The PDK used here is IHP SG13G2 with a modified .lib file: the timing, capacitance and power values were changed, while the .lef, .gds and wire RC files are unchanged. All results below are for the modified .lib, and differ from what the original PDK gives.

<file path="src/rtl/instruction_fetch.sv">
// Fetch stage: owns the PC, issues one outstanding word fetch at a time and
// buffers returned instructions in a 2-entry FIFO presented to the decoder.
module instruction_fetch #(
  parameter logic [31:0] RESET_PC = 32'h0000_0000
) (
  input  logic        clk,
  input  logic        rst,
  output logic        imem_req_valid,
  input  logic        imem_req_ready,
  output logic [31:0] imem_req_addr,
  input  logic        imem_resp_valid,
  input  logic [31:0] imem_resp_data,
  input  logic        redirect_valid,
  input  logic [31:0] redirect_pc,
  output logic        instr_valid,
  input  logic        instr_ready,
  output logic [31:0] instruction,
  output logic [31:0] instr_pc
);

  localparam logic [1:0] ST_IDLE      = 2'd0;
  localparam logic [1:0] ST_WAIT      = 2'd1;
  localparam logic [1:0] ST_WAIT_DROP = 2'd2;
  localparam int         DEPTH        = 2;

  localparam logic [31:0] RESET_PC_ALIGNED = RESET_PC & ~32'h3;

  logic [1:0]  state_q, state_d;
  logic [31:0] pc_q, pc_d;
  logic [31:0] req_pc_q, req_pc_d;
  logic [1:0]  count_q, count_d;

  // Each entry is {instruction, pc}; entry 0 is the head.
  logic [63:0] ent_q [DEPTH];
  logic [63:0] ent_d [DEPTH];

  logic        req_fire;
  logic        push;
  logic        pop;
  logic        head_shown;
  logic [1:0]  wr_idx;
  logic [63:0] push_ent;
  logic [31:0] redirect_aligned;

  assign redirect_aligned = redirect_pc & ~32'h3;

  assign head_shown     = (count_q != 2'd0) && !rst;
  assign imem_req_valid = (state_q == ST_IDLE) && (count_q < 2'(DEPTH))
                          && !redirect_valid && !rst;
  assign imem_req_addr  = pc_q;
  assign instr_valid    = head_shown && !redirect_valid;
  assign instruction    = head_shown ? ent_q[0][63:32] : 32'h0;
  assign instr_pc       = head_shown ? ent_q[0][31:0]  : 32'h0;

  assign req_fire = imem_req_valid && imem_req_ready;
  assign pop      = instr_valid && instr_ready;
  assign push     = (state_q == ST_WAIT) && imem_resp_valid && !redirect_valid;
  assign push_ent = {imem_resp_data, req_pc_q};

  // A same-cycle pop shifts the entries down first, so the write slot moves with it.
  assign wr_idx = count_q - {1'b0, pop};

  for (genvar gi = 0; gi < DEPTH; gi++) begin : g_entry
    logic [63:0] shift_src;
    if (gi < DEPTH - 1) begin : g_mid
      assign shift_src = ent_q[gi+1];
    end else begin : g_last
      assign shift_src = ent_q[gi];
    end
    assign ent_d[gi] = (push && (wr_idx == 2'(gi))) ? push_ent :
                       (pop ? shift_src : ent_q[gi]);
  end

  always_comb begin
    state_d = state_q;
    case (state_q)
      ST_IDLE: begin
        if (req_fire) state_d = ST_WAIT;
      end
      ST_WAIT: begin
        if (redirect_valid) begin
          state_d = imem_resp_valid ? ST_IDLE : ST_WAIT_DROP;
        end else if (imem_resp_valid) begin
          state_d = ST_IDLE;
        end
      end
      ST_WAIT_DROP: begin
        if (imem_resp_valid) state_d = ST_IDLE;
      end
      default: state_d = ST_IDLE;
    endcase
  end

  always_comb begin
    pc_d     = pc_q;
    req_pc_d = req_pc_q;
    if (req_fire) begin
      req_pc_d = pc_q;
      pc_d     = pc_q + 32'd4;
    end
    if (redirect_valid) pc_d = redirect_aligned;
  end

  always_comb begin
    count_d = count_q;
    if (redirect_valid) begin
      count_d = 2'd0;
    end else if (push && !pop) begin
      count_d = count_q + 2'd1;
    end else if (pop && !push) begin
      count_d = count_q - 2'd1;
    end
  end

  always_ff @(posedge clk) begin
    if (rst) begin
      state_q  <= ST_IDLE;
      pc_q     <= RESET_PC_ALIGNED;
      req_pc_q <= RESET_PC_ALIGNED;
      count_q  <= 2'd0;
    end else begin
      state_q  <= state_d;
      pc_q     <= pc_d;
      req_pc_q <= req_pc_d;
      count_q  <= count_d;
    end
  end

  // Payload needs no reset: count gates every use of it.
  always_ff @(posedge clk) begin
    for (int i = 0; i < DEPTH; i++) begin
      ent_q[i] <= ent_d[i];
    end
  end

endmodule

</file>
<file path="config.mk">
export PLATFORM = ihp-sg13g2
export DESIGN_NAME = instruction_fetch
export DESIGN_NICKNAME = d
export VERILOG_FILES = /design/src/rtl/instruction_fetch.sv
export SDC_FILE = /design/constraint.sdc
export NUM_CORES = 1
export LEC_CHECK = 0
export BUFFER_PORTS_ARGS = -buffer_cell sg13g2_buf_2
export CAP_MARGIN = 5
export CORE_ASPECT_RATIO = 1.5
export CORE_MARGIN = 17
export CORE_UTILIZATION = 57
export CTS_BUF_LIST = sg13g2_buf_16
export CTS_CLUSTER_SIZE = 5
export DETAILED_ROUTE_END_ITERATION = 7
export LIB_FILES = /design/modified/sg13g2_stdcell_typ_1p20V_25C.lib
export PLACE_DENSITY_LB_ADDON = 0.05
export SETUP_SLACK_MARGIN = 0.15
export SLEW_MARGIN = 5
export SYNTH_ARGS = -nofsm -noshare
export SYNTH_HDL_FRONTEND = slang
export SYNTH_SLANG_ARGS = --single-unit
</file>
<file path="constraint.sdc">
create_clock -name clk -period 1.7 [get_ports clk]
set_clock_uncertainty 0.2 [all_clocks]
set_input_delay 0 -clock clk [delete_from_list [all_inputs] [get_ports clk]]
set_output_delay 0 -clock clk [all_outputs]
set_load 0.02 [all_outputs]
</file>
<file path="ihp-sg13g2_excerpts/config.mk">
# Excerpt of ihp-sg13g2/config.mk
# The design's config.mk overrides what is set with ?=.
export DONT_USE_CELLS += \
sg13g2_lgcp_1 \
sg13g2_sighold \
sg13g2_slgcp_1 \
sg13g2_dfrbp_2
export MIN_ROUTING_LAYER    ?= Metal2
export MAX_ROUTING_LAYER    ?= Metal5
</file>
<file path="ihp-sg13g2_excerpts/tech.lef">
# Excerpt of ihp-sg13g2/lef/sg13g2_tech.lef
LAYER Metal2
  TYPE ROUTING ;
  DIRECTION VERTICAL ;
  PITCH 0.48 ;
  WIDTH 0.20 ;
END Metal2
LAYER Metal3
  TYPE ROUTING ;
  DIRECTION HORIZONTAL ;
  PITCH 0.42 ;
  WIDTH 0.20 ;
END Metal3
LAYER Metal4
  TYPE ROUTING ;
  DIRECTION VERTICAL ;
  PITCH 0.48 ;
  WIDTH 0.20 ;
END Metal4
LAYER Metal5
  TYPE ROUTING ;
  DIRECTION HORIZONTAL ;
  PITCH 0.42 ;
  WIDTH 0.20 ;
END Metal5
# Excerpt of ihp-sg13g2/lef/sg13g2_stdcell.lef
SITE CoreSite
  CLASS CORE ;
  SIZE 0.48 BY 3.78 ;
END CoreSite
</file>
<file path="ihp-sg13g2_excerpts/setRC.tcl">
# Excerpt of ihp-sg13g2/setRC.tcl
# Resistance in kohm and capacitance in pF, per um of wire. Final timing uses extracted values instead.
set_layer_rc -layer Metal2 -resistance 2.53519E-03 -capacitance 1.69121E-04
set_layer_rc -layer Metal3 -resistance 1.54329E-03 -capacitance 1.82832E-04
set_layer_rc -layer Metal4 -resistance 6.31424E-04 -capacitance 1.66454E-04
set_layer_rc -layer Metal5 -resistance 6.84051E-04 -capacitance 8.57431E-05
set_wire_rc -signal -resistance 2.07259E-03 -capacitance 1.73072E-04
set_wire_rc -clock -resistance 2.48603E-03 -capacitance 1.44812E-04
</file>
<file path="ihp-sg13g2_excerpts/modified/cells.lib">
/* modified .lib: these are not the original PDK's values */
/* An excerpt, not the whole library; the values are the modified ones that the flow read. It holds,
   for a selection of cell families, the type with the most total area after synthesis of run 1. It
   also covers part of the worst setup path after layout of run 1. Delay tables are given for some
   arcs of that path, cut to the rows and columns near its slews and loads. Where several tables fit
   an arc's edges, the slowest sets its delay; tables that set no delay on this path are left out.
   The other tables are samples, cut to their first index points. Everything else is left out. */
/* /design/modified/sg13g2_stdcell_typ_1p20V_25C.lib (modified) */
library (sg13g2_stdcell_typ_1p20V_25C) {
  delay_model : table_lookup;
  capacitive_load_unit (1,pf);
  leakage_power_unit : "1pW";
  time_unit : "1ns";
  voltage_unit : "1V";
  nom_voltage : 1.2;
  power_lut_template (POWER_7x7ds1) {
    variable_1 : input_transition_time;
    variable_2 : total_output_net_capacitance;
  }
  lu_table_template (TIMING_DELAY_7x7ds1) {
    variable_1 : input_net_transition;
    variable_2 : total_output_net_capacitance;
  }
  power_lut_template (passive_POWER_7x1ds1) {
    variable_1 : input_transition_time;
  }
  cell (sg13g2_a21oi_1) {
    area : 9.072;
    cell_leakage_power : 137.372;
    pin (Y) {
      direction : "output";
      function : "!((A1*A2)+B1)";
      timing () {
        related_pin : "A1";
        timing_sense : negative_unate;
        timing_type : combinational;
        cell_rise (TIMING_DELAY_7x7ds1) {
          index_1 ("0.0186, 0.0966");
          index_2 ("0.001, 0.0234, 0.039");
          values ( \
            "0.0492557, 0.187638, 0.282173", \
            "0.0762802, 0.22172, 0.3167" \
          );
        }
      }
    }
    pin (A1) {
      direction : "input";
      capacitance : 0.00358656;
    }
    pin (A2) {
      direction : "input";
      capacitance : 0.00362889;
    }
    pin (B1) {
      direction : "input";
      capacitance : 0.00342517;
    }
  }
  cell (sg13g2_and2_1) {
    area : 9.072;
    cell_leakage_power : 250.45;
    pin (X) {
      direction : "output";
      function : "(A*B)";
      timing () {
        related_pin : "A";
        timing_sense : positive_unate;
        timing_type : combinational;
        cell_rise (TIMING_DELAY_7x7ds1) {
          index_1 ("0.0186, 0.0966, 0.174");
          index_2 ("0.001, 0.0234, 0.039");
          values ( \
            "0.0424304, 0.0864525, 0.114422", \
            "0.0630318, 0.107677, 0.135598", \
            "0.076551, 0.121725, 0.149791" \
          );
        }
      }
      internal_power () {
        related_pin : "B";
        rise_power (POWER_7x7ds1) {
          index_1 ("0.0186, 0.0966, 0.174");
          index_2 ("0.001, 0.0234");
          values ( \
            "0.00921768, 0.00969244", \
            "0.00892687, 0.00935186", \
            "0.0088739, 0.00922816" \
          );
        }
      }
    }
    pin (A) {
      direction : "input";
      capacitance : 0.00353416;
    }
    pin (B) {
      direction : "input";
      capacitance : 0.00352521;
    }
  }
  cell (sg13g2_buf_1) {
    area : 7.2576;
    cell_leakage_power : 158.856;
    pin (X) {
      direction : "output";
      function : "A";
    }
    pin (A) {
      direction : "input";
      capacitance : 0.00307821;
    }
  }
  cell (sg13g2_buf_2) {
    area : 9.072;
    pin (X) {
      direction : "output";
      function : "A";
      timing () {
        related_pin : "A";
        timing_sense : positive_unate;
        timing_type : combinational;
        cell_rise (TIMING_DELAY_7x7ds1) {
          index_1 ("0.0186, 0.0966");
          index_2 ("0.001, 0.0468, 0.078, 0.1296");
          values ( \
            "0.0381264, 0.0858174, 0.115578, 0.164504", \
            "0.0635857, 0.112012, 0.141739, 0.190632" \
          );
        }
      }
    }
    pin (A) {
      direction : "input";
      capacitance : 0.00356219;
    }
  }
  cell (sg13g2_dfrbpq_1) {
    area : 48.9888;
    cell_leakage_power : 985.296;
    pin (Q) {
      direction : "output";
      function : "IQ";
    }
    pin (CLK) {
      direction : "input";
      capacitance : 0.00379446;
      internal_power () {
        rise_power (passive_POWER_7x1ds1) {
          index_1 ("0.0186, 0.0966, 0.174");
          values ( \
            "0.0112677, 0.0108737, 0.0109006" \
          );
        }
      }
    }
    pin (D) {
      direction : "input";
      capacitance : 0.00194488;
    }
    pin (RESET_B) {
      direction : "input";
      capacitance : 0.00696872;
    }
    ff (IQ,IQN) {
      clear : "RESET_B'";
      clocked_on : "CLK";
      next_state : "D";
    }
  }
  cell (sg13g2_dfrbpq_2) {
    area : 50.8032;
    pin (Q) {
      direction : "output";
      function : "IQ";
      timing () {
        related_pin : "CLK";
        timing_sense : non_unate;
        timing_type : rising_edge;
        cell_rise (TIMING_DELAY_7x7ds1) {
          index_1 ("0.0186, 0.0966");
          index_2 ("0.001, 0.0468");
          values ( \
            "0.140682, 0.200966", \
            "0.172224, 0.232499" \
          );
        }
      }
    }
    pin (CLK) {
      direction : "input";
      capacitance : 0.00380731;
    }
    pin (D) {
      direction : "input";
      capacitance : 0.00194989;
    }
    pin (RESET_B) {
      direction : "input";
      capacitance : 0.00702909;
    }
    ff (IQ,IQN) {
      clear : "RESET_B'";
      clocked_on : "CLK";
      next_state : "D";
    }
  }
  cell (sg13g2_inv_1) {
    area : 5.4432;
    cell_leakage_power : 103.955;
    pin (Y) {
      direction : "output";
      function : "!(A)";
      timing () {
        related_pin : "A";
        timing_sense : negative_unate;
        timing_type : combinational;
        cell_rise (TIMING_DELAY_7x7ds1) {
          index_1 ("0.0186, 0.0966");
          index_2 ("0.001, 0.0234, 0.039");
          values ( \
            "0.0199478, 0.08235, 0.124293", \
            "0.0386384, 0.123558, 0.167172" \
          );
        }
      }
    }
    pin (A) {
      direction : "input";
      capacitance : 0.00298215;
    }
  }
  cell (sg13g2_mux2_1) {
    area : 18.144;
    cell_leakage_power : 354.728;
    pin (X) {
      direction : "output";
      function : "(!S*A0)+(S*A1)";
      timing () {
        related_pin : "S";
        timing_sense : negative_unate;
        timing_type : combinational;
        when : "(A0 * !A1)";
        cell_fall (TIMING_DELAY_7x7ds1) {
          index_1 ("0.0966, 0.174, 0.3294");
          index_2 ("0.001, 0.0234");
          values ( \
            "0.128994, 0.178498", \
            "0.14495, 0.194365", \
            "0.167836, 0.217322" \
          );
        }
      }
      internal_power () {
        related_pin : "S";
        rise_power (POWER_7x7ds1) {
          index_1 ("0.0186, 0.0966, 0.174");
          index_2 ("0.001, 0.0234, 0.039");
          values ( \
            "0.00953061, 0.00993024, 0.00995911", \
            "0.0094347, 0.00981407, 0.00987539", \
            "0.00940194, 0.00970697, 0.00977165" \
          );
        }
      }
    }
    pin (A0) {
      direction : "input";
      capacitance : 0.00342008;
    }
    pin (A1) {
      direction : "input";
      capacitance : 0.00354807;
    }
    pin (S) {
      direction : "input";
      capacitance : 0.00621188;
    }
  }
  cell (sg13g2_nand2_1) {
    area : 7.2576;
    cell_leakage_power : 114.556;
    pin (Y) {
      direction : "output";
      function : "!(A*B)";
      timing () {
        related_pin : "A";
        timing_sense : negative_unate;
        timing_type : combinational;
        cell_rise (TIMING_DELAY_7x7ds1) {
          index_1 ("0.0186, 0.0966");
          index_2 ("0.001, 0.0234");
          values ( \
            "0.0147667, 0.0564592", \
            "0.0284086, 0.0841834" \
          );
        }
      }
    }
    pin (A) {
      direction : "input";
      capacitance : 0.00294365;
    }
    pin (B) {
      direction : "input";
      capacitance : 0.00303768;
    }
  }
  cell (sg13g2_nor2_1) {
    area : 7.2576;
    cell_leakage_power : 107.801;
    pin (Y) {
      direction : "output";
      function : "!(A+B)";
    }
    pin (A) {
      direction : "input";
      capacitance : 0.00304068;
    }
    pin (B) {
      direction : "input";
      capacitance : 0.00291906;
    }
  }
  cell (sg13g2_nor2_2) {
    area : 10.8864;
    pin (Y) {
      direction : "output";
      function : "!(A+B)";
      timing () {
        related_pin : "A";
        timing_sense : negative_unate;
        timing_type : combinational;
        cell_fall (TIMING_DELAY_7x7ds1) {
          index_1 ("0.0186, 0.0966");
          index_2 ("0.001, 0.0234, 0.039");
          values ( \
            "0.0217532, 0.0467515, 0.0629195", \
            "0.0449787, 0.0846087, 0.104595" \
          );
        }
      }
    }
    pin (A) {
      direction : "input";
      capacitance : 0.00580332;
    }
    pin (B) {
      direction : "input";
      capacitance : 0.00560432;
    }
  }
  cell (sg13g2_nor4_2) {
    area : 21.7728;
    pin (Y) {
      direction : "output";
      function : "!(A+B+C+D)";
      timing () {
        related_pin : "B";
        timing_sense : negative_unate;
        timing_type : combinational;
        cell_rise (TIMING_DELAY_7x7ds1) {
          index_1 ("0.0186, 0.0966, 0.174");
          index_2 ("0.001, 0.0468");
          values ( \
            "0.0978898, 0.350712", \
            "0.12123, 0.375275", \
            "0.136421, 0.394811" \
          );
        }
      }
    }
    pin (A) {
      direction : "input";
      capacitance : 0.00575888;
    }
    pin (B) {
      direction : "input";
      capacitance : 0.00571716;
    }
    pin (C) {
      direction : "input";
      capacitance : 0.00567206;
    }
    pin (D) {
      direction : "input";
      capacitance : 0.00553397;
    }
  }
  cell (sg13g2_o21ai_1) {
    area : 9.072;
    cell_leakage_power : 225.419;
    pin (Y) {
      direction : "output";
      function : "!((A1+A2)*B1)";
      timing () {
        related_pin : "A1";
        timing_sense : negative_unate;
        timing_type : combinational;
        cell_rise (TIMING_DELAY_7x7ds1) {
          index_1 ("0.0186, 0.0966, 0.174");
          index_2 ("0.001, 0.0234, 0.039");
          values ( \
            "0.0728572, 0.243753, 0.360773", \
            "0.10393, 0.279075, 0.396402", \
            "0.124134, 0.309304, 0.427061" \
          );
        }
      }
    }
    pin (A1) {
      direction : "input";
      capacitance : 0.00367499;
    }
    pin (A2) {
      direction : "input";
      capacitance : 0.00364125;
    }
    pin (B1) {
      direction : "input";
      capacitance : 0.0034985;
    }
  }
  cell (sg13g2_or4_1) {
    area : 14.5152;
    cell_leakage_power : 213.467;
    pin (X) {
      direction : "output";
      function : "(A+B+C+D)";
      timing () {
        related_pin : "D";
        timing_sense : positive_unate;
        timing_type : combinational;
        cell_rise (TIMING_DELAY_7x7ds1) {
          index_1 ("0.0966, 0.174, 0.3294");
          index_2 ("0.001, 0.0234");
          values ( \
            "0.112509, 0.192642", \
            "0.140337, 0.222153", \
            "0.179528, 0.265252" \
          );
        }
      }
    }
    pin (A) {
      direction : "input";
      capacitance : 0.00248434;
    }
    pin (B) {
      direction : "input";
      capacitance : 0.00239726;
    }
    pin (C) {
      direction : "input";
      capacitance : 0.00236581;
    }
    pin (D) {
      direction : "input";
      capacitance : 0.002287;
    }
  }
  cell (sg13g2_tiehi) {
    area : 7.2576;
    cell_leakage_power : 123.1;
    pin (L_HI) {
      direction : "output";
      function : "1";
    }
  }
  cell (sg13g2_xor2_1) {
    area : 14.5152;
    cell_leakage_power : 216.236;
    pin (X) {
      direction : "output";
      function : "(A^B)";
      timing () {
        related_pin : "B";
        timing_sense : positive_unate;
        timing_type : combinational;
        when : "!A";
        cell_rise (TIMING_DELAY_7x7ds1) {
          index_1 ("0.0186, 0.0966");
          index_2 ("0.001, 0.0234");
          values ( \
            "0.0553955, 0.150477", \
            "0.0785702, 0.175259" \
          );
        }
      }
    }
    pin (A) {
      direction : "input";
      capacitance : 0.00580272;
    }
    pin (B) {
      direction : "input";
      capacitance : 0.00518697;
    }
  }
}
</file>
The following results are with the modified .lib, not the original.
# --- The excerpt's cells in the synthesized netlist of run 1 ---
synth_cells_by_type:
  columns: ["lib_cell", "count", "area_um2"]
  rows:
  - ["dfrbpq_1", 188, 9209.9]
  - ["mux2_1", 198, 3592.5]
  - ["and2_1", 74, 671.3]
  - ["nand2_1", 79, 573.4]
  - ["a21oi_1", 59, 535.2]
  - ["buf_1", 40, 290.3]
  - ["buf_2", 18, 163.3]
  - ["nor2_1", 20, 145.2]
  - ["o21ai_1", 13, 117.9]
  - ["inv_1", 9, 49.0]
  - ["nor4_2", 2, 43.5]
  - ["xor2_1", 3, 43.5]
  - ["or4_1", 2, 29.0]
  - ["nor2_2", 1, 10.9]
  - ["tiehi", 1, 7.3]
  - ["types not in the excerpt (16)", 113, 1186.0]
  - ["total", 820, 16668.3]

# --- Slew, load and delay along the final worst setup path of run 1 ---
# Extracted parasitics: loads include the wires, and delays are computed at the effective capacitance, not at the whole load.
layout_launch:
  kind: "register -> register"
  launch_clk_at_ns: 0.2041
layout_path_arcs:
  columns: ["lib_cell", "pins", "edges", "input_wire_delay_ns", "input_transition_ns", "output_load_pF", "arc_delay_ns", "out_arrival_ns"]
  rows:
  - ["dfrbpq_2", "CLK->Q", "rise->rise", 0.0000, 0.0155, 0.0373, 0.1869, 0.3910]
  - ["nor2_2", "A->Y", "rise->fall", 0.0003, 0.0721, 0.0224, 0.0711, 0.4624]
  - ["nor4_2", "B->Y", "fall->rise", 0.0001, 0.0508, 0.0118, 0.1672, 0.6297]
  - ["buf_1", "A->X", "rise->rise", 0.0000, 0.1435, 0.0066, 0.0764, 0.7061]
  - ["xor2_1", "B->X", "rise->rise", 0.0001, 0.0272, 0.0144, 0.1150, 0.8212]
  - ["or4_1", "D->X", "rise->rise", 0.0002, 0.1062, 0.0042, 0.1276, 0.9489]
  - ["buf_2", "A->X", "rise->rise", 0.0000, 0.0372, 0.0201, 0.0640, 1.0129]
  - ["buf_4", "A->X", "rise->rise", 0.0003, 0.0348, 0.0515, 0.0812, 1.0944]
  - ["buf_2", "A->X", "rise->rise", 0.0022, 0.0454, 0.0675, 0.1136, 1.2102]
  - ["mux2_1", "S->X", "rise->fall", 0.0017, 0.0974, 0.0100, 0.1490, 1.3608]
layout_capture:
  arrival_time_ns: 1.3610
  t_required_ns: 1.6020
  slack_ns: 0.2409

The following results are with the modified .lib, not the original.
==> impl_metrics.ini, run 1 <==
[power_and_ir_drop]
switchingPower_uw = 2530
power_frac_clock = 0.421
combPwrFrac = 0.057
peakVddDrop_uv = 14900
p_int_uw = 10100
p_leak_uw = 0.900
switching_share = 0.201
p_per_area_mw_per_mm2 = 525
power_frac_seq = 0.522

[layout]
fin_area_sq_mm = 0.0240
fillerInstances = 905
layout-drive-gt1-share = 0.175
final_util = 0.843
area_delta_synth_final_pct = 43.8
fin_nets = 1448
antenna_cells = 0

[synthesis]
syn_area_sq_mm = 0.0167
ys_seq_elements = 188
synthCells = 820
yosysSeqAreaShare = 0.553
syn_area_per_cell_sq_um = 20.3
synth_warnings = 1
synthDistinctLibCells = 31

[clock_tree]
cts_root_buf = buf_16
htreeDepth = 5
clk_pin_slew_ns = 0.02
clkSinkCount = 188
cts_tree = done
clk_latency_ns = 0.20
cts_buffers = 49
cts_buffer_depth = 3

[min_path]
hold_depth = 4
hold_start = redirect_pc[17]
hold_class = primary input to flip-flop

[global_route]
grt_pass1_wl_mm = 56.1
grt.busiest_layer = Metal2
grt_pass1_vias = 7941
metal4_usage = 0.00381
gr-total-overflow = 0
metal3_usage = 0.164
use_metal2 = 0.315
antenna_found_initial = 0
gr-usage-all-layers = 0.116
grt_start_max_net_pins = 17

[drt]
drt-wirelength-per-cell_um = 26.4
firstDrtPassIters = 4
drt_iter0_drc = 418
vias_per_cell = 5.53
routed-via-count = 7631
routed_wl_mm = 36.4
postRouteAntennaNets = 0
drc = 0

[timing]
hold_violations = 0
period_share = 0.858
rsz0062_at_grt = false
setup_violations = 0
slew-limit-headroom = 0.865
setup_tns_ns = 0
report.final.slew_viol_count = 0
drv_fanout = 1
clock.fmax_ghz = 0.685
min_period_ns = 1.46
setup_ws_ns = 0.241
worstMarginPinSlew_ns = 0.339

[die]
rows = 54
taps = 0
die_w_um = 174
core_area_sq_mm = 0.0284
die-area_sq_mm = 0.0423
ios = 168
die_h_um = 243
start_util = 0.587

[placed_design]
dp_slack_ns = 0.0649
io_buffer_count = 161
routabilityCongestion = 0.570
hpwl_mm = 24.4
placed_cell_area_sq_mm = 0.0198

[worst_setup_path]
ff2ff_path_depth = 9
timing_worst_setup_path_type = flip-flop to flip-flop
arrival_ns = 1.36
cpMaxStageDelayCell = dfrbpq_2
crit_path_start_kind = flip-flop
endpoint_kind = flip-flop
path_cells = nor2_2 -> nor4_2 -> buf_1 -> xor2_1 -> or4_1 -> buf_2 -> buf_4 -> buf_2 -> mux2_1
worstPathRequired_ns = 1.60
critPathMaxStageDelay_ns = 0.19
r2r-start = count_q[1]$_SDFFE_PP0P_
reg2reg_slack_ns = 0.24
cpMostUsedCell = buf_2
path_max_fanout = 8
startpoint = count_q[1]$_SDFFE_PP0P_

[job]
cap_viol_max_count = 0

[outcome]
failed_checks = fanout limit
status = complete, but fails checks
## power by group through the flow
| stage | combinational (uW) | clock (uW) | sequential (uW) |
|---|---|---|---|
| global route | 775 | 5510 | 6590 |
| global placement | 534 | 0 | 6590 |
| finish | 715 | 5300 | 6570 |
| floorplan | 385 | 0 | 6570 |
| detailed placement | 547 | 0 | 6590 |
| CTS | 682 | 5290 | 6570 |
## repair_timing
item	4_1_cts	5_1_grt
endpoints found under the hold margin	116	0
cloned	0	0
hold buffers	111	0
pin swaps	0	2
endpoints found under the setup margin	113	106
gates resized for setup	3	7
setup buffers	0	6
## cell families after synthesis
logic type      Yosys count  share of synthesized area
flops                   188                      0.553
simple gates            262                      0.138
xor+xnor                  3                    0.00261
other cells               2                   0.000871
buf+inv                  71                     0.0336
compound gates           95                     0.0554
mux                     199                      0.217
## worst paths after layout
path | to
hold reg to reg | ent_q[0][66]$_DFFE_PP_
setup reg to reg | ent_q[0][53]$_DFFE_PP_
setup / recovery | ent_q[0][53]$_DFFE_PP_
hold / removal | imem_req_addr[17]$_SDFFE_PP0P_
## layer usage
layer	wire length (um)	part of all wire
Metal2	20000	0.55
Metal3	15000	0.41
Metal4	1360	0.037
Metal5	0	0
## sequential cells by signal (all words and copies together) (netlist names)
name and cells:
ent_q 124, imem_req_addr 30, req_pc_q 30, count_q 2, state_q 2
## critical path, delay by kind of cell, from the launching register on
kind                   cells  cell delay [ns]
XOR/XNOR                   1             0.12
buffers and inverters      4             0.33
flip-flops                 1             0.19
multiplexers               1             0.15
AND/OR/NAND/NOR            3             0.37
## cell type report
| class | count | area [sq um] | share of cell area |
|---|---|---|---|
| Sequential cell | 188 | 9210 | 0.384 |
| Multi-Input combinational cell | 559 | 6910 | 0.288 |
| Timing Repair Buffer | 379 | 4160 | 0.174 |
| Clock buffer | 49 | 2220 | 0.0927 |
| Tie cell | 192 | 1390 | 0.0581 |
| Inverter | 9 | 49.0 | 0.00204 |
| Clock inverter | 4 | 21.8 | 0.000909 |
## cells in the final DEF, fill, tap and decap left out, drive strengths merged
cell	count
nor4	6
dfrbpq	188
xor2	3
and3	6
nor3	13
o21ai	13
or3	1
or4	2
a21oi	59
nand3	15
a221oi	4
inv	13
nor2	21
nor2b	13
or2	2
and2	74
buf	317
tielo	4
dlygate4sd3	111
nand2	79
nand4	14
nand2b	13
mux2	199
nand3b	3
a22oi	16
tiehi	188
a21o	3
## synth_stat cells
master | count | share of area
nor2_1 | 20 | 0.0087
nand3_1 | 15 | 0.0082
buf_1 | 40 | 0.017
nand2_1 | 79 | 0.034
mux2_2 | 1 | 0.0012
or2_1 | 2 | 0.0011
inv_1 | 9 | 0.0029
a21oi_1 | 59 | 0.032
buf_4 | 4 | 0.0035
a21o_1 | 3 | 0.0023
nor4_1 | 4 | 0.0026
and2_1 | 74 | 0.040
and3_1 | 6 | 0.0046
nand2b_1 | 13 | 0.0071
nor2b_1 | 13 | 0.0071
nand4_1 | 14 | 0.0091
dfrbpq_1 | 188 | 0.55
a221oi_1 | 4 | 0.0035
nor2_2 | 1 | 0.00065
nand3b_1 | 3 | 0.0023
tielo | 1 | 0.00044
o21ai_1 | 13 | 0.0071
xor2_1 | 3 | 0.0026
a22oi_1 | 16 | 0.010
nor4_2 | 2 | 0.0026
mux2_1 | 198 | 0.22
tiehi | 1 | 0.00044
or4_1 | 2 | 0.0017
nor3_1 | 13 | 0.0071
or3_1 | 1 | 0.00076
buf_2 | 18 | 0.0098
## metrics by stage
stage	std cells	hold slack (ns)	power, uW
floorplan	1010	-0.148	6960
global placement	1210	-0.0845	7120
detailed placement	1210	-0.0806	7140
CTS	1374	0.000974	12500
global route	1380	0.0111	12900
finish	1380	0.0155	12600
Note: power is estimated with default switching activity, not from simulation.
==> inputs of run 2 (changes only) <==
==> constraint.sdc (replaced) <==
create_clock -name clk -period 1.6 [get_ports clk]
set_clock_uncertainty 0.2 [all_clocks]
set_input_delay 0 -clock clk [delete_from_list [all_inputs] [get_ports clk]]
set_output_delay 0 -clock clk [all_outputs]
set_load 0.02 [all_outputs]
The following results are with the modified .lib, not the original.
==> impl_metrics.ini, run 2 (synthesized netlist as in run 1, its figures left out) <==
[outcome]
status = complete, but fails checks
failed_checks = fanout limit

[job]
cap_viol_max_count = 0

[min_path]
min_to = ent_q[0][82]$_DFFE_PP_
hold_class = flip-flop to flip-flop
hold_start = ent_q[0][82]$_DFFE_PP_
hold_depth = 1

[layout]
fin_area_sq_mm = 0.0241
regMostFlops = ent_q
layout_commonest_cell = mux2_1
multiInputGateArea_sq_mm = 0.00691
largest_reg_flops = 124
layout-drive-gt1-share = 0.173
fillerInstances = 940
fin_nets = 1459
antenna_cells = 0
area_delta_synth_final_pct = 44.4
seq_area_sq_mm = 0.00921
layout_common_cells = 198 x mux2_1, 188 x dfrbpq_1, 188 x tiehi

[die]
core_area_sq_mm = 0.0284
taps = 0
start_util = 0.587
die_h_um = 243
rows = 54
die-area_sq_mm = 0.0423
die_w_um = 174
ios = 168

[timing]
setup_violations = 0
min_period_ns = 1.41
fin_worst_hold_slack_ns = 0.0565
clock.fmax_ghz = 0.711
hold_violations = 0
drv_fanout = 1
slew-limit-headroom = 0.913
worstMarginPinSlew_ns = 0.218
period_share = 0.879
setup_tns_ns = 0
setup_ws_ns = 0.194
report.final.slew_viol_count = 0
rsz0062_at_grt = false

[worst_setup_path]
r2r-start = count_q[0]$_SDFFE_PP0P_
worstPathRequired_ns = 1.50
endpoint_kind = flip-flop
path_cells = nor2_2 -> nor4_2 -> buf_4 -> mux2_1 -> nor3_1 -> buf_2 -> buf_4 -> buf_2 -> mux2_1
crit_path_start_kind = flip-flop
path_buf_inv = 4
cpMaxStageDelayCell = mux2_1
ff2ff_path_depth = 9
reg2reg_slack_ns = 0.19
crit_family = buffers and inverters
arrival_ns = 1.30
path_max_fanout = 6
reg2reg_to = ent_q[0][111]$_DFFE_PP_
cp.depth = 9
timing_worst_setup_path_type = flip-flop to flip-flop
critPathMaxStageDelay_ns = 0.17

[global_route]
gr-usage-all-layers = 0.117
antenna_found_initial = 0
grt_pass1_wl_mm = 57.6
grt_start_max_net_pins = 17
grt_pass1_vias = 8157
gr-total-overflow = 0

[clock_tree]
cts_buffers = 49
cts_root_buf = buf_16
clk_latency_ns = 0.20
htreeDepth = 5
cts_buffer_depth = 3
clkSinkCount = 188
cts_tree = done
clk_pin_slew_ns = 0.02

[power_and_ir_drop]
p_leak_uw = 0.870
p_per_area_mw_per_mm2 = 557
peakVddDrop_uv = 5930
power.total_uw = 13400

[placed_design]
hpwl_mm = 24.3
routabilityCongestion = 0.576
placed_cell_area_sq_mm = 0.0199
dp_slack_ns = 0.0830
io_buffer_count = 161

[drt]
firstDrtPassIters = 4
vias_per_cell = 5.61
routed_wl_mm = 38.1
routed-via-count = 7805
drt-wirelength-per-cell_um = 27.4
drc = 0
drt_iter0_drc = 512
postRouteAntennaNets = 0
run 2: report_power, final:
part           internal [uW]  switching, uW  total, uW
Combinational            407            379        787
Clock                   3440           2200       5640
Sequential              6840            132       6980
Total                  10700           2710      13400
run 2: cell type report:
cell class / count / area share
Sequential cell: 188 / 0.383
Clock buffer: 49 / 0.0924
Multi-Input combinational cell: 559 / 0.287
Clock inverter: 4 / 0.000905
Tie cell: 192 / 0.0579
Timing Repair Buffer: 390 / 0.177
Inverter: 9 / 0.00204
run 2: routing by layer:
metal | part of all wire | global-route usage | wire length (um)
Metal5 | 0.00026 | 0 | 10
Metal4 | 0.037 | 0.00283 | 1430
Metal2 | 0.56 | 0.316 | 21200
Metal3 | 0.41 | 0.170 | 15500
run 2: what timing repair did:
action	in CTS	in global routing
setup buffers	0	4
endpoints found under the hold margin	118	1
gates resized for setup	3	10
pin swaps	0	2
endpoints found under the setup margin	96	70
hold buffers	114	1
run 2: metrics by stage:
step,util,instances
final,0.847,1391
after detailed placement,0.699,1219
after CTS,0.844,1386
after global placement,0.699,1219
after global routing,0.847,1391
after floorplan,-,1010
run 2: worst max-delay path by stage:
stage                            start  slack, ns                      end
3_5_place_dp   count_q[1]$_SDFFE_PP0P_       0.08   ent_q[0][92]$_DFFE_PP_
5_1_grt        count_q[0]$_SDFFE_PP0P_       0.12  ent_q[0][111]$_DFFE_PP_
6_report       count_q[0]$_SDFFE_PP0P_       0.19  ent_q[0][111]$_DFFE_PP_
3_3_place_gp   count_q[1]$_SDFFE_PP0P_       0.11   ent_q[0][88]$_DFFE_PP_
2_1_floorplan  count_q[1]$_SDFFE_PP0P_       0.27   ent_q[0][10]$_DFFE_PP_
4_1_cts        count_q[0]$_SDFFE_PP0P_       0.17   ent_q[0][28]$_DFFE_PP_
run 2: worst reg2reg max path, stage by stage (launching register included):
cell,delay (ns)
dfrbpq_1,0.16
nor2_2,0.06
nor4_2,0.12
buf_4,0.11
mux2_1,0.12
nor3_1,0.08
buf_2,0.10
buf_4,0.09
buf_2,0.10
mux2_1,0.17
==> inputs of run 3 (changes only) <==
--- a/config.mk
+++ b/config.mk
@@ -15,6 +15,7 @@
 export DETAILED_ROUTE_END_ITERATION = 7
 export LIB_FILES = /design/modified/sg13g2_stdcell_typ_1p20V_25C.lib
 export PLACE_DENSITY_LB_ADDON = 0.05
+export RECOVER_POWER = 100
 export SETUP_SLACK_MARGIN = 0.15
 export SLEW_MARGIN = 5
 export SYNTH_ARGS = -nofsm -noshare
The following results are with the modified .lib, not the original.
==> impl_metrics.ini, run 3 (synthesized netlist as in run 1, its figures left out) <==
[job]
cap_viol_max_count = 0

[power_and_ir_drop]
switchingPower_uw = 2710
combPwrFrac = 0.058
power_frac_clock = 0.421
p_leak_uw = 0.874
peakVddDrop_uv = 5910
power_frac_seq = 0.521
p_per_area_mw_per_mm2 = 561
p_int_uw = 10700
switching_share = 0.203

[layout]
layout-drive-gt1-share = 0.101
layout_commonest_cell = mux2_1
fin_area_sq_mm = 0.0239
largest_reg_flops = 124
fin_nets = 1459
regMostFlops = ent_q
antenna_cells = 0
area_delta_synth_final_pct = 43.1
layout_common_cells = 198 x mux2_1, 190 x buf_1, 188 x dfrbpq_1, 188 x tiehi, 115 x dlygate4sd3_1

[global_route]
gr-total-overflow = 0
gr-usage-all-layers = 0.117
antenna_found_initial = 0
grt_pass1_vias = 8157
grt_start_max_net_pins = 17
grt_pass1_wl_mm = 57.6

[die]
rows = 54
die-area_sq_mm = 0.0423
core_area_sq_mm = 0.0284
taps = 0
die_h_um = 243
die_w_um = 174
start_util = 0.587
ios = 168

[drt]
routed_wl_mm = 38.1
routed-via-count = 7813
postRouteAntennaNets = 0
vias_per_cell = 5.62
drc = 0
firstDrtPassIters = 5
drt-wirelength-per-cell_um = 27.4
drt_iter0_drc = 527

[outcome]
failed_checks = fanout limit
status = complete, but fails checks

[timing]
drv_fanout = 1
period_share = 0.917
rsz0062_at_grt = false
worstMarginPinSlew_ns = 0.215
clock.fmax_ghz = 0.682
setup_tns_ns = 0
min_period_ns = 1.47
hold_violations = 0
report.final.slew_viol_count = 0
slew-limit-headroom = 0.914
setup_violations = 0

[worst_setup_path]
crit_family = buffers and inverters
arrival_ns = 1.37
critPathMaxStageDelay_ns = 0.17
timing_worst_setup_path_type = flip-flop to flip-flop
path_buf_inv = 4
worstPathRequired_ns = 1.50
path_cells = nor2_2 -> nor4_2 -> buf_1 -> mux2_1 -> nor3_1 -> buf_1 -> buf_4 -> buf_2 -> mux2_1
endpoint_kind = flip-flop
cpMaxStageDelayCell = mux2_1
crit_path_start_kind = flip-flop
path_max_fanout = 6

[clock_tree]
clk_latency_ns = 0.21
clkSinkCount = 188
htreeDepth = 5
cts_tree = done
cts_buffer_depth = 3
cts_buffers = 49
cts_root_buf = buf_16
clk_pin_slew_ns = 0.02

[placed_design]
placed_cell_area_sq_mm = 0.0199
hpwl_mm = 24.3
routabilityCongestion = 0.576
io_buffer_count = 161

[min_path]
hold_class = flip-flop to flip-flop
==> run 3: cell count changes in the layout (fill, tap and decap cells not counted) <==
cell / before / now
nor4_1: 3 / 4
nor2b_2: 1 / 0
nor4_2: 3 / 2
buf_2: 176 / 79
buf_1: 92 / 190
nor3_2: 1 / 0
nor2b_1: 12 / 13
buf_4: 6 / 5
nor3_1: 12 / 13
==> run 3: cell type report <==
type	count	area, sq um
Fill cell	994	4560
Inverter	9	49.0
Clock inverter	4	21.8
Tie cell	192	1390
Sequential cell	188	9210
Clock buffer	49	2220
Timing Repair Buffer	390	4070
Multi-Input combinational cell	559	6890
==> run 3: timing repair <==
action	in CTS	in global routing
setup buffers	0	4
hold buffers	114	1
pin swaps	0	2
endpoints found under the hold margin	118	1
resized for setup	3	10
endpoints found under the setup margin	96	70
==> run 3: power by group through the flow <==
stage | logic (uW) | registers [uW] | clock network (uW)
finish | 779 | 6980 | 5640
global route | 842 | 7000 | 5850
CTS | 742 | 6970 | 5630
detailed placement | 598 | 7000 | 0
global placement | 580 | 6990 | 0
floorplan | 409 | 6980 | 0
==> run 3: routing by layer <==
layer   global-route usage  wire [um]
Metal2               0.316      21400
Metal3               0.170      15500
Metal4             0.00283       1180
Metal5                   0          0
==> run 3: final timing paths <==
path	startpoint	endpoint	slack [ns]	depth (start not counted)
min reg2reg	state_q[1]$_SDFFE_PP0P_	state_q[0]$_SDFFE_PP0P_	0.05	1
max	count_q[1]$_SDFFE_PP0P_	ent_q[0][111]$_DFFE_PP_	0.13	9
max reg2reg	count_q[1]$_SDFFE_PP0P_	ent_q[0][111]$_DFFE_PP_	0.13	9
min	state_q[1]$_SDFFE_PP0P_	state_q[0]$_SDFFE_PP0P_	0.05	1
==> run 3: worst register-to-register path: stages, from the launching register on <==
cell	delay (ns)
dfrbpq_1	0.16
nor2_2	0.06
nor4_2	0.11
buf_1	0.13
mux2_1	0.14
nor3_1	0.07
buf_1	0.12
buf_4	0.11
buf_2	0.10
mux2_1	0.17
==> run 3: metrics by stage <==
step                power (uW)  utilization  setup slack, ns  hold slack, ns  instances
floorplan                 7390            -            0.270          -0.148       1010
global placement          7570        0.699            0.110         -0.0840       1219
detailed placement        7600        0.699           0.0830         -0.0822       1219
CTS                      13300        0.844            0.173         0.00579       1386
global route             13700        0.840           0.0613          0.0621       1391
finish                   13400        0.840            0.133          0.0460       1391
